$ cat config.mk
export PLATFORM = asap7
export DESIGN_NAME = scene_recover
export DESIGN_NICKNAME = d
export VERILOG_FILES = /design/src/rtl/scene_recover.sv
export SDC_FILE = /design/constraint.sdc
export NUM_CORES = 1
export LEC_CHECK = 0
export ABC_AREA = 1
export ABC_CLOCK_PERIOD_IN_PS = 1510
export BUFFER_PORTS_ARGS = -buffer_cell BUFx4_ASAP7_75t_R
export CAP_MARGIN = 20
export CORE_MARGIN = 1
export CORE_UTILIZATION = 60
export CORNER = WC
export DETAILED_ROUTE_END_ITERATION = 10
export PLACE_DENSITY = 0.88
export REMOVE_ABC_BUFFERS = 1
export SLEW_MARGIN = 0
export SYNTH_ARGS = -nofsm -noshare
export SYNTH_HDL_FRONTEND = slang
export SYNTH_SLANG_ARGS = --single-unit
$ cat constraint.sdc
# times in ps, capacitances in fF
create_clock -name i_clk -period 1510 [get_ports i_clk]
set_input_delay 75.5 -clock i_clk [delete_from_list [all_inputs] [get_ports i_clk]]
set_output_delay 75.5 -clock i_clk [all_outputs]
set_load 0.5 [all_outputs]
$ cat src/rtl/scene_recover.sv
// Scene-radiance recovery: a small pixel FIFO pairs hazy RGB pixels with one_by_t
// samples, then a 3-stage pipeline computes J = (I - A) * one_by_t / 2^FRAC_BITS + A.
module scene_recover #(
  parameter int FRAC_BITS    = 8,
  parameter int DEPTH        = 8,
  parameter int ONE_BY_T_MAX = 1024
) (
  input  logic                     i_clk,
  input  logic                     i_rst,
  input  logic                     i_pix_valid,
  input  logic [7:0]               i_r,
  input  logic [7:0]               i_g,
  input  logic [7:0]               i_b,
  output logic                     o_pix_ready,
  input  logic                     i_t_valid,
  input  logic [10:0]              one_by_t,
  input  logic [7:0]               Arloc,
  input  logic [7:0]               Agloc,
  input  logic [7:0]               Abloc,
  output logic                     o_valid,
  output logic [7:0]               o_r,
  output logic [7:0]               o_g,
  output logic [7:0]               o_b,
  output logic                     o_underflow,
  output logic [$clog2(DEPTH):0]   o_count
);

  localparam int AW = $clog2(DEPTH);
  localparam logic [AW:0]   FULL_CNT = DEPTH[AW:0];
  localparam logic [AW:0]   ZERO_CNT = {(AW+1){1'b0}};
  localparam logic [AW:0]   ONE_CNT  = {{AW{1'b0}}, 1'b1};
  localparam logic [AW-1:0] PTR_ONE  = {{(AW-1){1'b0}}, 1'b1};
  localparam logic [10:0]   TC_MAX   = ONE_BY_T_MAX[10:0];

  function automatic logic signed [8:0] diff9(input logic [7:0] i, input logic [7:0] a);
    diff9 = $signed({1'b0, i}) - $signed({1'b0, a});
  endfunction

  function automatic logic signed [20:0] mul21(input logic signed [8:0] d, input logic [10:0] tc);
    logic signed [20:0] de;
    logic signed [20:0] te;
    de = {{12{d[8]}}, d};
    te = {10'd0, tc};
    mul21 = de * te;
  endfunction

  // Shift is an arithmetic floor; result clamps to the 8-bit pixel range.
  function automatic logic [7:0] sat8(input logic signed [20:0] p, input logic [7:0] a);
    logic signed [20:0] s;
    s = (p >>> FRAC_BITS) + $signed({13'd0, a});
    if (s < 21'sd0) begin
      sat8 = 8'd0;
    end else if (s > 21'sd255) begin
      sat8 = 8'd255;
    end else begin
      sat8 = s[7:0];
    end
  endfunction

  logic [23:0]        mem_q [DEPTH];
  logic [AW-1:0]      wr_ptr_q, rd_ptr_q;
  logic [AW:0]        count_q, count_d;
  logic               push_s, pop_s;
  logic               underflow_q;
  logic [7:0]         pix_s [3];
  logic [7:0]         amb_s [3];
  logic [10:0]        tc_s;

  logic               s1_valid_q;
  logic [10:0]        s1_tc_q;
  logic signed [8:0]  s1_d_q [3];
  logic [7:0]         s1_a_q [3];
  logic               s2_valid_q;
  logic signed [20:0] s2_p_q [3];
  logic [7:0]         s2_a_q [3];
  logic               out_valid_q;
  logic [7:0]         out_q [3];

  // Pop decision uses the registered count only, so a same-cycle push cannot be paired.
  assign o_pix_ready = (count_q != FULL_CNT);
  assign push_s      = i_pix_valid && o_pix_ready;
  assign pop_s       = i_t_valid && (count_q != ZERO_CNT);
  assign pix_s[0]    = mem_q[rd_ptr_q][23:16];
  assign pix_s[1]    = mem_q[rd_ptr_q][15:8];
  assign pix_s[2]    = mem_q[rd_ptr_q][7:0];
  assign amb_s[0]    = Arloc;
  assign amb_s[1]    = Agloc;
  assign amb_s[2]    = Abloc;
  assign tc_s        = (one_by_t > TC_MAX) ? TC_MAX : one_by_t;

  // Occupancy next-state.
  always_comb begin
    count_d = count_q;
    case ({push_s, pop_s})
      2'b10:   count_d = count_q + ONE_CNT;
      2'b01:   count_d = count_q - ONE_CNT;
      default: count_d = count_q;
    endcase
  end

  // Pixel storage; stale contents are harmless because pointers reset.
  always_ff @(posedge i_clk) begin
    if (push_s) begin
      mem_q[wr_ptr_q] <= {i_r, i_g, i_b};
    end
  end

  // FIFO pointers, count and sticky underflow flag.
  always_ff @(posedge i_clk) begin
    if (i_rst) begin
      wr_ptr_q    <= {AW{1'b0}};
      rd_ptr_q    <= {AW{1'b0}};
      count_q     <= ZERO_CNT;
      underflow_q <= 1'b0;
    end else begin
      count_q <= count_d;
      if (push_s) wr_ptr_q <= wr_ptr_q + PTR_ONE;
      if (pop_s) rd_ptr_q <= rd_ptr_q + PTR_ONE;
      if (i_t_valid && (count_q == ZERO_CNT)) underflow_q <= 1'b1;
    end
  end

  // Three-stage recovery pipeline: difference/clamp, multiply, shift/offset/saturate.
  always_ff @(posedge i_clk) begin
    if (i_rst) begin
      s1_valid_q  <= 1'b0;
      s2_valid_q  <= 1'b0;
      out_valid_q <= 1'b0;
      s1_tc_q     <= 11'd0;
      for (int c = 0; c < 3; c++) begin
        s1_d_q[c] <= 9'sd0;
        s1_a_q[c] <= 8'd0;
        s2_p_q[c] <= 21'sd0;
        s2_a_q[c] <= 8'd0;
        out_q[c]  <= 8'd0;
      end
    end else begin
      s1_valid_q  <= pop_s;
      s2_valid_q  <= s1_valid_q;
      out_valid_q <= s2_valid_q;
      if (pop_s) s1_tc_q <= tc_s;
      for (int c = 0; c < 3; c++) begin
        if (pop_s) begin
          s1_d_q[c] <= diff9(pix_s[c], amb_s[c]);
          s1_a_q[c] <= amb_s[c];
        end
        if (s1_valid_q) begin
          s2_p_q[c] <= mul21(s1_d_q[c], s1_tc_q);
          s2_a_q[c] <= s1_a_q[c];
        end
        if (s2_valid_q) out_q[c] <= sat8(s2_p_q[c], s2_a_q[c]);
      end
    end
  end

  assign o_valid     = out_valid_q;
  assign o_r         = out_q[0];
  assign o_g         = out_q[1];
  assign o_b         = out_q[2];
  assign o_underflow = underflow_q;
  assign o_count     = count_q;

endmodule

Word level (Yosys, flattened, before mapping)
Memories as Yosys holds them, arrays and structs flattened. A register that Yosys moved wholly into a read port is not among the register bits.
Cells that the tools add are included.

storage, ports and cells
  register bits = 25
  memory bits (writable) = 354
  output and inout port bits = 31
  memories = 6

cells by class
  add/sub/neg operators = 10
  $mul = 3
  order comparisons = 7
  equal/unequal tests = 3
  mux-type cells = 44
  bitwise logic cells = 15
  reduce and logical (&&, ||, !) cells = 6

memory list
  name    words  width  read ports  clocked after Yosys merged registers in  wr ports  line  source
  mem_q   8      24     1           1                                        1         60    logic [23:0] mem_q [DEPTH];
  s2_p_q  3      21     3           0                                        3         74    logic signed [20:0] s2_p_q [3];
  s1_d_q  3      9      3           0                                        3         71    logic signed [8:0] s1_d_q [3];
  out_q   3      8      3           0                                        3         77    logic [7:0] out_q [3];
  s1_a_q  3      8      3           0                                        3         72    logic [7:0] s1_a_q [3];
  s2_a_q  3      8      3           0                                        3         75    logic [7:0] s2_a_q [3];

operator list
  cell                    count
  $mux W8                 21
  $mul A9 B12 Y21         3
  $mux W21                3
  $add A13 B9 Y14         3
  $gt A14 B9 Y1 const B   3
  $lt A14 B1 Y1 const B   3
  $mux W9                 3
  $sub A8 B8 Y9           3
  $or A1 B1 Y1            15
  $mux W1                 13
  $gt A11 B11 Y1 const B  1
  $mux W11                1
  $pmux W4 S2             1
  $add A3 B1 Y3 const B   2
  $mux W3                 2
  $add A4 B1 Y4 const B   1
  $logic_not A4 Y1        1
  $ne A4 B4 Y1 const B    1
  $reduce_bool A4 Y1      1
  $sub A4 B1 Y4 const B   1
  $logic_and A1 B1 Y1     3
  $eq A2 B1 Y1 const B    1
  $eq A2 B2 Y1 const B    1
  $reduce_bool A2 Y1      1

Depth between registers and ports, before layout
Gate-level depths: netlist of run 1.

  depth in word-level cells = 7
  gate-level depth with buffers = 26
  mapped depth without buffers = 25

Worst setup path before layout of run 1
Ideal clock, no wire load.

  path kind = flip-flop to flip-flop
  start = register s1_tc_q[3]
  end = memory s2_p_q[0][17]
  setup time = 29.8 ps
  arrival = 1121.6 ps
  data required time = 1480.2 ps
  slack = 358.7 ps
  stages on the path, launching flop included = 21
  period minus slack after synthesis = 1151.3 ps
  cell sequence = DFFHQNx1 BUFx3 BUFx2 BUFx2 NOR2x1 FAx1 INVx1 FAx1 INVx1 FAx1 INVx1 FAx1 FAx1 FAx1 OA21x2 OR3x1 NAND2x1 AND3x1 NOR2x1 XOR2x2 OAI22x1

RTL lines
  what                      line  source
  start: declaration        70    logic [10:0] s1_tc_q;
  start signal: assignment  141   if (pop_s) s1_tc_q <= tc_s;
  end: declaration          74

==> results of run 1 <==
worst paths after layout:
kind / end / slack (ps) / cells after the start / from
hold reg to reg: s2_a_q[0][10] / 70 / 1 / s1_a_q[0][10]
hold / removal: s1_a_q[0][14] / 11 / 3 / Agloc[6]
setup / recovery: s2_p_q[0][59] / 259 / 21 / s1_tc_q[5]
setup reg to reg: s2_p_q[0][59] / 259 / 21 / s1_tc_q[5]
routing by layer:
layer	part of all wire	wire length, um	global-route usage	vias to the layer above
M1	-	-	-	9029
M2	0.32	2220	0.261	13400
M3	0.54	3740	0.271	1579
M4	0.11	770	0.0237	186
M5	0.034	240	0.0256	4
M6	0.00029	2	0	0
M7	0	0	0	-
registers in the layout (all words and copies together) (netlist names), named ones only:
| name | cells |
|---|---|
| mem_q | 192 |
| s2_p_q | 39 |
| s1_d_q | 27 |
| out_q | 24 |
| s1_a_q | 24 |
| s2_a_q | 24 |
| s1_tc_q | 11 |
| o_count | 4 |
| rd_ptr_q | 3 |
| wr_ptr_q | 3 |
| o_underflow | 1 |
| o_valid | 1 |
| s1_valid_q | 1 |
| s2_valid_q | 1 |
what timing repair did:
item	CTS	global route
setup buffers	0	0
hold buffers	60	0
endpoints found under the hold margin	234	0
setup endpoints to repair	0	0
power groups by stage:
stage / sequential [mW] / clock, mW / combinational, mW
5_1_grt: 0.378 / 0.172 / 0.374
3_3_place_gp: 0.380 / 0 / 0.346
2_1_floorplan: 0.381 / 0 / 0.302
6_report: 0.375 / 0.164 / 0.356
3_5_place_dp: 0.381 / 0 / 0.352
4_1_cts: 0.374 / 0.165 / 0.356
cells in the mapped netlist:
cell type,number,area [um^2]
INVx1,526,23.0
NOR2x1,514,45.0
AO21x1,451,39.5
DFFHQNx1,358,104
FAx1,208,42.5
BUFx2,183,13.3
XOR2x2,114,18.3
AND2x2,108,9.45
NAND2x1,83,7.26
AO22x1,66,8.66
OAI21x1,61,7.12
OA21x2,49,5.00
OAI22x1,49,7.14
AND3x1,46,4.02
AO32x1,38,4.43
AOI21x1,33,3.85
OR3x1,24,2.10
XNOR2x2,18,2.89
NAND3x1,11,1.76
BUFx6f,7,1.02
OA211x2,7,0.816
OR2x2,7,0.612
XOR2x1,7,1.22
INVx2,6,0.350
NOR2x2,6,0.875
NAND2x2,5,0.729
BUFx3,4,0.350
MAJx2,4,0.525
OR4x1,4,0.408
AND4x1,3,0.306
AO221x1,3,0.437
AOI211x1,3,0.525
AOI22x1,3,0.437
XNOR2x1,3,0.525
AND5x1,2,0.233
BUFx12f,2,0.525
OR5x1,2,0.233
BUFx4f,1,0.117
OA31x2,1,0.219
cells in the final DEF, fill, tap and decap left out, types with 24 or more instances in the layout:
| cell type | instances |
|---|---|
| OAI22x1 | 49 |
| AO32x1 | 38 |
| BUFx2 | 89 |
| NAND2x1 | 83 |
| BUFx4 | 93 |
| NOR2x1 | 514 |
| INVx1 | 522 |
| AO22x1 | 66 |
| DFFHQNx1 | 346 |
| AND3x1 | 46 |
| OA21x2 | 49 |
| AOI21x1 | 33 |
| AO21x1 | 451 |
| OAI21x1 | 61 |
| FAx1 | 208 |
| AND2x2 | 108 |
| OR3x1 | 24 |
| XOR2x2 | 114 |
cell type report:
type	instances	area (um^2)
Timing Repair Buffer	186	16.4
Tap cell	180	5.25
Clock buffer	29	7.36
Multi-Input combinational cell	1933	217
Sequential cell	358	105
Fill cell	2694	218
Inverter	532	23.5
Clock inverter	9	2.04
cell families after synthesis:
kind of cell               Yosys count  synth area share
DFF                                358             0.290
adders and majority gates          212             0.119
AOI/OAI and AO/OA                  764             0.217
buffers and inverters              729             0.108
and+or+nand+nor                    815             0.203
xor gates and xnor gates           142            0.0637
stage by stage:
stage	instance area, um^2	utilization	cells
2_1_floorplan	345	-	2823
3_3_place_gp	362	0.609	3129
3_5_place_dp	362	0.609	3129
4_1_cts	376	0.633	3227
5_1_grt	376	0.633	3227
6_report	376	0.633	3227
worst max-delay path: cells and delay by family, from the launching register on:
family          cells  cell delay (ps)
simple gates        5              164
compound gates      5              171
buf+inv             5              222
fa+ha+maj           6              526
flops               1              136
==> impl_metrics.yaml, run 1 <==
setup_path:
  path_max_fanout: 13
  critical_path.startpoint_type: "register"
  cp_common_cell: "FAx1"
  endpoint_kind: "register"
  critPathArrivalTime_ps: 1362
  timing.critical_path.slowest_cell_delay_ps: 150
  crit_chain: "BUFx2, NOR2x1, FAx1, INVx1, FAx1, INVx1, FAx1, INVx1, FAx1, FAx1, FAx1, INVx1, NAND2x1, AO21x1, NOR2x1, OA21x2, AO21x1, AND2x2, AO21x1, AND2x2, OAI21x1"
  req_time_crit_path_ps: 1621
  worstSetupPathType: "reg -> reg"
  cpMaxStageDelayCell: "FAx1"
timing:
  max-slew-margin-rel: 0.110
  final-max-slew-violation-count: 0
  final-setup-viol-count: 0
  worst_slew_pin_slew_ps: 285
  hold-worst-slack_ps: 10.8
  final_hold_viol_count: 0
  grt_setup_unrepaired: "no"
  layout_worst_path_cycle_share: 0.828
  clock-skew-final_ps: 13.9
  final_period_minus_worst_setup_slack_ps: 1251
  timing.fmax_mhz: 800
  final.setup.worst_slack_ps: 259
  fin_setup_tns_ps: 0
global_routing:
  first_global_vias: 23600
  overflow: 0
  grt_first_pass_wirelength_um: 11400
  global_route_usage_over_all_layers: 0.120
  grt_max_degree: 63
clock_tree:
  cts_made_buffers: 21
  clockBufferDepth: 3
  insertion_delay_ps: 136
  ctsHtreeMaxLevel: 1
  cts_num_sinks: 358
  cts-resized-gates: 0
  cts-root-buf: "BUFx8"
  cts_tree: "built"
  clk_pin_slew_ps: 24
place:
  place.gp.congestion: 0.608
  numPortBuffers: 93
  preCtsSetupSlack_ps: 279
  dp_hpwl_um: 5120
detailed_routing:
  detail_route.vias_per_cell: 7.49
  routed_wire_length_per_instance_um: 2.16
  route.detailed.drc: 0
  drt.antenna.violating_nets: 0
  dr.first_iter.drc_count: 530
  drt_wl_total_um: 6970
  dr_total_vias: 24200
  firstDrtPassIters: 4
floorplanning:
  design.core.area_um2: 594
  start_util: 0.606
  placementRows: 90
  io_pins: 94
  die_w_um: 26.5
  fp.dieArea_um2: 702
  floorplan.die.height_um: 26.5
final_layout:
  design.final.nets: 3303
  n_antenna_cell: 0
  drive_above_1_share: 0.185
  area_delta_synth_final_pct: 4.44
power:
  powerDensity_mw_per_mm2: 2380
  cellInternalPower_mw: 0.572
  power.sequential.fraction: 0.418
  irDropWorstVdd_mv: 1.16
  static-leakage-power_nw: 4600
  pwr-share-clk: 0.184
  power.share.combinational: 0.398
  post-layout-total-power_mw: 0.895
  switchingPower_mw: 0.319
  power.share.switching: 0.356
yosys:
  synth_cells: 3020
  yosys_warnings: 1
  sequential_to_total_area_share_from_yosys_stat: 0.290
  syn-mean-instance-area_um2: 0.119
  synth_seq_cells: 358
  syn_area_um2: 360
  netlist-cell-type-count: 39
flow_run:
  max_cap_viol_count: 0
run_status:
  run_status: "completed"
worst_hold_path:
  min-delay-path-class: "in -> reg"
No activity file was read; power rests on OpenSTA's default activity.
==> inputs of run 2 (changes only) <==
Settings changed: ABC_AREA 1 to 0, ABC_CLOCK_PERIOD_IN_PS 1510 to 1130, CORE_UTILIZATION 60 to 57, PLACE_DENSITY 0.88 to 0.87.
Clock period 1510 ps to 1130 ps, I/O delays scaled along.
==> impl_metrics.yaml, run 2 <==
run_status:
  run_status: "finished with violations"
  failed_checks: "negative setup slack"
timing:
  final_period_minus_worst_setup_slack_ps: 1188
  layout_worst_path_cycle_share: 1.05
  max-slew-margin-rel: 0.155
  hold-worst-slack_ps: 8.97
  worst_slew_pin_slew_ps: 270
  grt_setup_unrepaired: "yes"
  final.setup.worst_slack_ps: -57.6
  final-setup-viol-count: 8
  final_hold_viol_count: 0
  final-max-slew-violation-count: 0
  timing.fmax_mhz: 842
  clock-skew-final_ps: 14.7
clock_tree:
  insertion_delay_ps: 135
  clockBufferDepth: 3
  ctsHtreeMaxLevel: 1
  clk_pin_slew_ps: 26
  cts_num_sinks: 358
  cts_tree: "built"
  cts_made_buffers: 21
  cts-root-buf: "BUFx8"
final_layout:
  drive_above_1_share: 0.346
  n_antenna_cell: 0
  fill_cells: 2984
  largest_registers: "mem_q (192), s2_p_q (39), s1_d_q (27)"
  ff_latch_area_um2: 105
  layoutNonFillerInstCount: 3515
  multi_input_comb_area_um2: 228
  largest_register_ffs: 192
  leading_cell_type_in_the_layout_fill_and_taps_excluded: "INVx1"
  area_delta_synth_final_pct: 8.33
  design.final.nets: 3535
  layout_common_cells: "INVx1 (442), NOR2x1 (439), AO21x1 (363)"
  top_register: "mem_q"
setup_path:
  rr_endpoint: "s2_p_q[0][17]"
  critPathArrivalTime_ps: 1295
  timing.critical_path.slowest_cell_delay_ps: 141
  cp_common_cell: "FAx1"
  rr_startpoint: "s1_d_q[0][8]"
  path_max_fanout: 5
  timing.critical_path.to: "s2_p_q[0][17]"
  req_time_crit_path_ps: 1237
  cpMaxStageDelayCell: "FAx1"
  critical_path.startpoint_type: "register"
  crit_chain: "INVx1, AND2x2, FAx1, INVx1, FAx1, INVx1, FAx1, INVx1, FAx1, FAx1, FAx1, BUFx3, MAJx2, OA22x2, OR3x1, OA21x2, OA22x2, OA22x2, XNOR2x2, NAND2x1, OA211x2"
  crit_path_launch: "s1_d_q[0][8]"
  timing.reg2reg.worst_path_depth: 21
  endpoint_kind: "register"
  worstSetupPathType: "reg -> reg"
  worst-r2r-setup-slack_ps: -58
global_routing:
  first_global_vias: 23500
  grt_first_pass_wirelength_um: 11500
  overflow: 0
  grt_max_degree: 64
  global_route_usage_over_all_layers: 0.113
floorplanning:
  floorplan.die.height_um: 27.5
  fp.dieArea_um2: 759
  design.core.area_um2: 647
  placementRows: 94
  die_w_um: 27.5
  start_util: 0.575
  io_pins: 94
yosys:
  yosys_warnings: 1
  synth_top_flop_cell: "DFFHQNx1"
  synth_commonest_cells: "NOR2x1 (448), INVx1 (445), AO21x1 (363), DFFHQNx1 (358), BUFx2 (277)"
  area_fraction_of_the_dominant_cell_type_after_synthesis: 0.281
  sequential_to_total_area_share_from_yosys_stat: 0.281
  yosysMostFrequentCell: "NOR2x1"
  synth_top_area_cell: "DFFHQNx1"
  synth_seq_cells: 358
  netlist-cell-type-count: 43
  syn-mean-instance-area_um2: 0.120
  asyncSetResetFlopFracSynth: 0
  netlist_top_cells_area: "DFFHQNx1 (28%), FAx1 (11%), NOR2x1 (11%)"
  syn_area_um2: 372
  synth_cells: 3100
detailed_routing:
  route.detailed.drc: 0
  routed_wire_length_per_instance_um: 2.04
  detail_route.vias_per_cell: 7.19
  firstDrtPassIters: 4
  dr_total_vias: 25300
  drt.antenna.violating_nets: 0
  drt_wl_total_um: 7160
  dr.first_iter.drc_count: 742
place:
  place.gp.congestion: 0.614
  dp_hpwl_um: 5240
  numPortBuffers: 93
  place_inst: 3319
power:
  irDropWorstVdd_mv: 1.31
  static-leakage-power_nw: 5150
  powerDensity_mw_per_mm2: 3010
worst_hold_path:
  min-delay-path-class: "in -> reg"
flow_run:
  max_cap_viol_count: 0
## run 2: changes by cell type after synthesis, moves of 67 or more
cell / before / now
AO21x1: 451 / 363
BUFx2: 183 / 277
INVx1: 526 / 445
OA211x2: 7 / 138
OR2x2: 7 / 105
XNOR2x2: 18 / 126
XOR2x2: 114 / 47
## run 2: worst min-delay path by stage
| stage | start | to | slack [ps] | cells past startpoint |
|---|---|---|---|---|
| 4_1_cts | i_rst | o_valid | 0.3 | 3 |
| 5_1_grt | one_by_t[0] | s1_tc_q[0] | 2 | 3 |
| 3_3_place_gp | out_q[0][16] | out_q[0][16] | 76 | 1 |
| 2_1_floorplan | i_rst | s2_p_q[0][11] | 51 | 1 |
| 3_5_place_dp | out_q[0][12] | out_q[0][12] | 77 | 1 |
| 6_report | one_by_t[0] | s1_tc_q[0] | 9 | 3 |
## run 2: area by class of cell
| class | count | share of cell area |
|---|---|---|
| repair buffers | 427 | 0.0885 |
| flip-flops and latches | 358 | 0.260 |
| inverters | 445 | 0.0485 |
| clock buffers | 29 | 0.0195 |
| multi-input cells | 2011 | 0.565 |
| well taps | 236 | 0.0171 |
| clock inverters | 9 | 0.00210 |
## run 2: kinds of logic after synthesis
| group | after synthesis | share of synthesized area |
|---|---|---|
| buffers and inverters | 731 | 0.109 |
| xor gates and xnor gates | 179 | 0.0774 |
| and+or+nand+nor | 892 | 0.212 |
| DFF | 358 | 0.281 |
| AOI/OAI and AO/OA | 686 | 0.190 |
| adders and majority gates | 254 | 0.130 |
## run 2: where the power goes
group / switching (mW) / internal, mW
registers: 0.0501 / 0.399
logic: 0.261 / 0.274
clock network: 0.107 / 0.118
## run 2: timing repair
item,in CTS,in global routing
gates resized for setup,12,23
endpoints found under the setup margin,21,20
hold buffers,99,8
hold endpoints to repair,232,20
setup buffers,30,24
pin swaps,45,44
## run 2: critical path: cells and delay by family (launching register included)
family          cells  cell delay [ps]
simple gates        3               81
compound gates      5              183
fa+ha+maj           7              591
flops               1               82
xor+xnor            1               53
buf+inv             5              171
## run 2: metal layers
metal,track usage,wire [um]
M2,0.262,2500
M3,0.242,3690
M4,0.0223,778
M5,0.0179,177
M6,0,1
M7,0.00154,11
## run 2: metrics by stage
stage | power, mW | instance area [um^2] | setup TNS, ps | utilization | setup slack [ps]
floorplan | 0.898 | 351 | -11259 | - | -459
global placement | 0.974 | 381 | -368 | 0.589 | -85.7
detailed placement | 0.981 | 381 | -699 | 0.589 | -109
CTS | 1.21 | 400 | -339 | 0.618 | -58.1
global route | 1.25 | 403 | -905 | 0.623 | -112
finish | 1.21 | 403 | -356 | 0.623 | -57.6
==> inputs of run 3 (changes only) <==
Settings changed: ABC_AREA 0 to 1, ABC_CLOCK_PERIOD_IN_PS 1130 to 1403, CORE_UTILIZATION 57 to 60, PLACE_DENSITY 0.87 to 0.88.
Clock period 1130 ps to 1403 ps, I/O delays scaled along.
==> impl_metrics.yaml, run 3 (synthesized netlist as in run 1, its figures left out) <==
detailed_routing:
  firstDrtPassIters: 4
  detail_route.vias_per_cell: 7.45
  dr.first_iter.drc_count: 593
  dr_total_vias: 24100
  drt_wl_total_um: 6960
  route.detailed.drc: 0
  drt.antenna.violating_nets: 0
  m4WireLength_um: 792
  wl_on_m2_um: 2170
  wl_m3_um: 3780
  uppermost_routed_layer: "M7"
  routed_wire_length_per_instance_um: 2.15
floorplanning:
  design.core.area_um2: 594
  placementRows: 90
  floorplan.die.height_um: 26.5
  io_pins: 94
  start_util: 0.606
  die_w_um: 26.5
  fp.dieArea_um2: 702
clock_tree:
  cts_tree: "built"
  clockBufferDepth: 3
  cts_post_setup_buffers_inserted: 0
  clk_pin_slew_ps: 25
  ctsHtreeMaxLevel: 1
  cts_made_buffers: 21
  insertion_delay_ps: 139
  cts-root-buf: "BUFx8"
  cts_num_sinks: 358
timing:
  final-max-slew-violation-count: 0
  worst_slew_pin_slew_ps: 265
  clock-skew-final_ps: 16.3
  final_period_minus_worst_setup_slack_ps: 1252
  final-setup-viol-count: 0
  layout_worst_path_cycle_share: 0.892
  grt_setup_unrepaired: "no"
  final_hold_viol_count: 0
  timing.fmax_mhz: 799
  max-slew-margin-rel: 0.171
power:
  cellInternalPower_mw: 0.617
  power.sequential.fraction: 0.413
  switchingPower_mw: 0.343
  static-leakage-power_nw: 4620
  irDropWorstVdd_mv: 1.11
  power.share.combinational: 0.403
  power.share.switching: 0.356
  powerDensity_mw_per_mm2: 2560
  post-layout-total-power_mw: 0.965
  pwr-share-clk: 0.184
setup_path:
  cp_common_cell: "INVx1"
  cpLargestDelayFamily: "adder cells"
  path_max_fanout: 15
  crit_chain: "INVx1, NAND2x1, FAx1, FAx1, INVx1, FAx1, INVx1, FAx1, NOR2x1, INVx1, AND3x1, OA31x2, NAND2x1, INVx1, FAx1, OA21x2, OR3x1, NAND2x1, AOI21x1, INVx1, NAND2x1, XOR2x2, OAI22x1"
  critPathArrivalTime_ps: 1357
  timing.critical_path.slowest_cell_delay_ps: 145
  endpoint_kind: "register"
  cpMaxStageDelayCell: "DFFHQNx2"
  critical_path_buf_inv_count: 6
  critical_path.startpoint_type: "register"
  worstSetupPathType: "reg -> reg"
  req_time_crit_path_ps: 1508
worst_hold_path:
  min-delay-path-class: "in -> reg"
place:
  placedInstanceArea_um2: 363
  dp_hpwl_um: 5140
  place.gp.congestion: 0.614
  numPortBuffers: 93
final_layout:
  drive_above_1_share: 0.188
  largest_register_ffs: 192
  postLayoutCellArea_um2: 377
  leading_cell_type_in_the_layout_fill_and_taps_excluded: "INVx1"
  area_delta_synth_final_pct: 4.57
  layout_common_cells: "INVx1 (522), NOR2x1 (514), AO21x1 (451)"
  design.final.nets: 3313
  finalCoreUtilization: 0.633
  top_register: "mem_q"
  largest_registers: "mem_q (192), s2_p_q (39), s1_d_q (27)"
  n_antenna_cell: 0
global_routing:
  grt_max_degree: 70
  grt_first_pass_wirelength_um: 11300
  first_global_vias: 23300
  global_route_usage_over_all_layers: 0.120
  overflow: 0
flow_run:
  max_cap_viol_count: 0
run_status:
  run_status: "completed"
==> run 3: changes by cell type in the layout (fill, tap and decap cells not counted), moves of 67 or more <==
cell	before	now
BUFx2	278	95
OA211x2	138	7
XNOR2x2	126	18
OR2x2	105	7
AO21x1	363	451
INVx1	442	522
NOR2x1	439	514
XOR2x2	47	114
==> run 3: timing repair <==
item / 4_1_cts / 5_1_grt
hold endpoints to repair: 243 / 1
resized for setup: 0 / 0
hold buffers: 62 / 1
==> run 3: worst min-delay path: stages <==
cell	delay, ps
BUFx2	23
BUFx4	38
AO22x1	30
==> run 3: layout make-up <==
| cell class | instances | area (um^2) |
|---|---|---|
| fillers | 2729 | 218 |
| flip-flops and latches | 358 | 105 |
| clock buffers | 31 | 7.55 |
| inverters | 532 | 23.5 |
| clock inverters | 7 | 1.43 |
| repair buffers | 196 | 17.3 |
| multi-input cells | 1933 | 217 |
| well taps | 180 | 5.25 |
==> run 3: power by group through the flow <==
stage / clock, mW / sequential [mW] / combinational, mW
after floorplan: 0 / 0.409 / 0.324
after global placement: 0 / 0.404 / 0.377
after detailed placement: 0 / 0.406 / 0.383
after CTS: 0.178 / 0.398 / 0.387
after global routing: 0.185 / 0.402 / 0.408
final: 0.177 / 0.399 / 0.389
==> run 3: worst paths after layout <==
check                 from            end  slack, ps  depth (start not counted)
min reg2reg  s1_a_q[0][19]  s2_a_q[0][19]         71                          1
max             s1_tc_q[5]  s2_p_q[0][19]        151                         23
min               Agloc[6]  s1_a_q[0][14]          4                          3
max reg2reg     s1_tc_q[5]  s2_p_q[0][19]        151                         23
==> run 3: stage by stage <==
| step | setup WS, ps | TNS, ps | hold slack (ps) | std cells |
|---|---|---|---|---|
| floorplan | -176 | -1751 | 74.1 | 2823 |
| global placement | 192 | 0 | 76.5 | 3136 |
| detailed placement | 174 | 0 | 77.1 | 3136 |
| CTS | 161 | 0 | 2.32 | 3236 |
| global route | 97.0 | 0 | 1.08 | 3237 |
| finish | 151 | 0 | 4.31 | 3237 |
==> run 3: metal layers <==
metal | GRT usage | vias to the layer above
M1 | - | 9047
M2 | 0.257 | 13300
M3 | 0.273 | 1606
M4 | 0.0235 | 207
M5 | 0.0218 | 4
M6 | 0 | 2
M7 | 0 | -
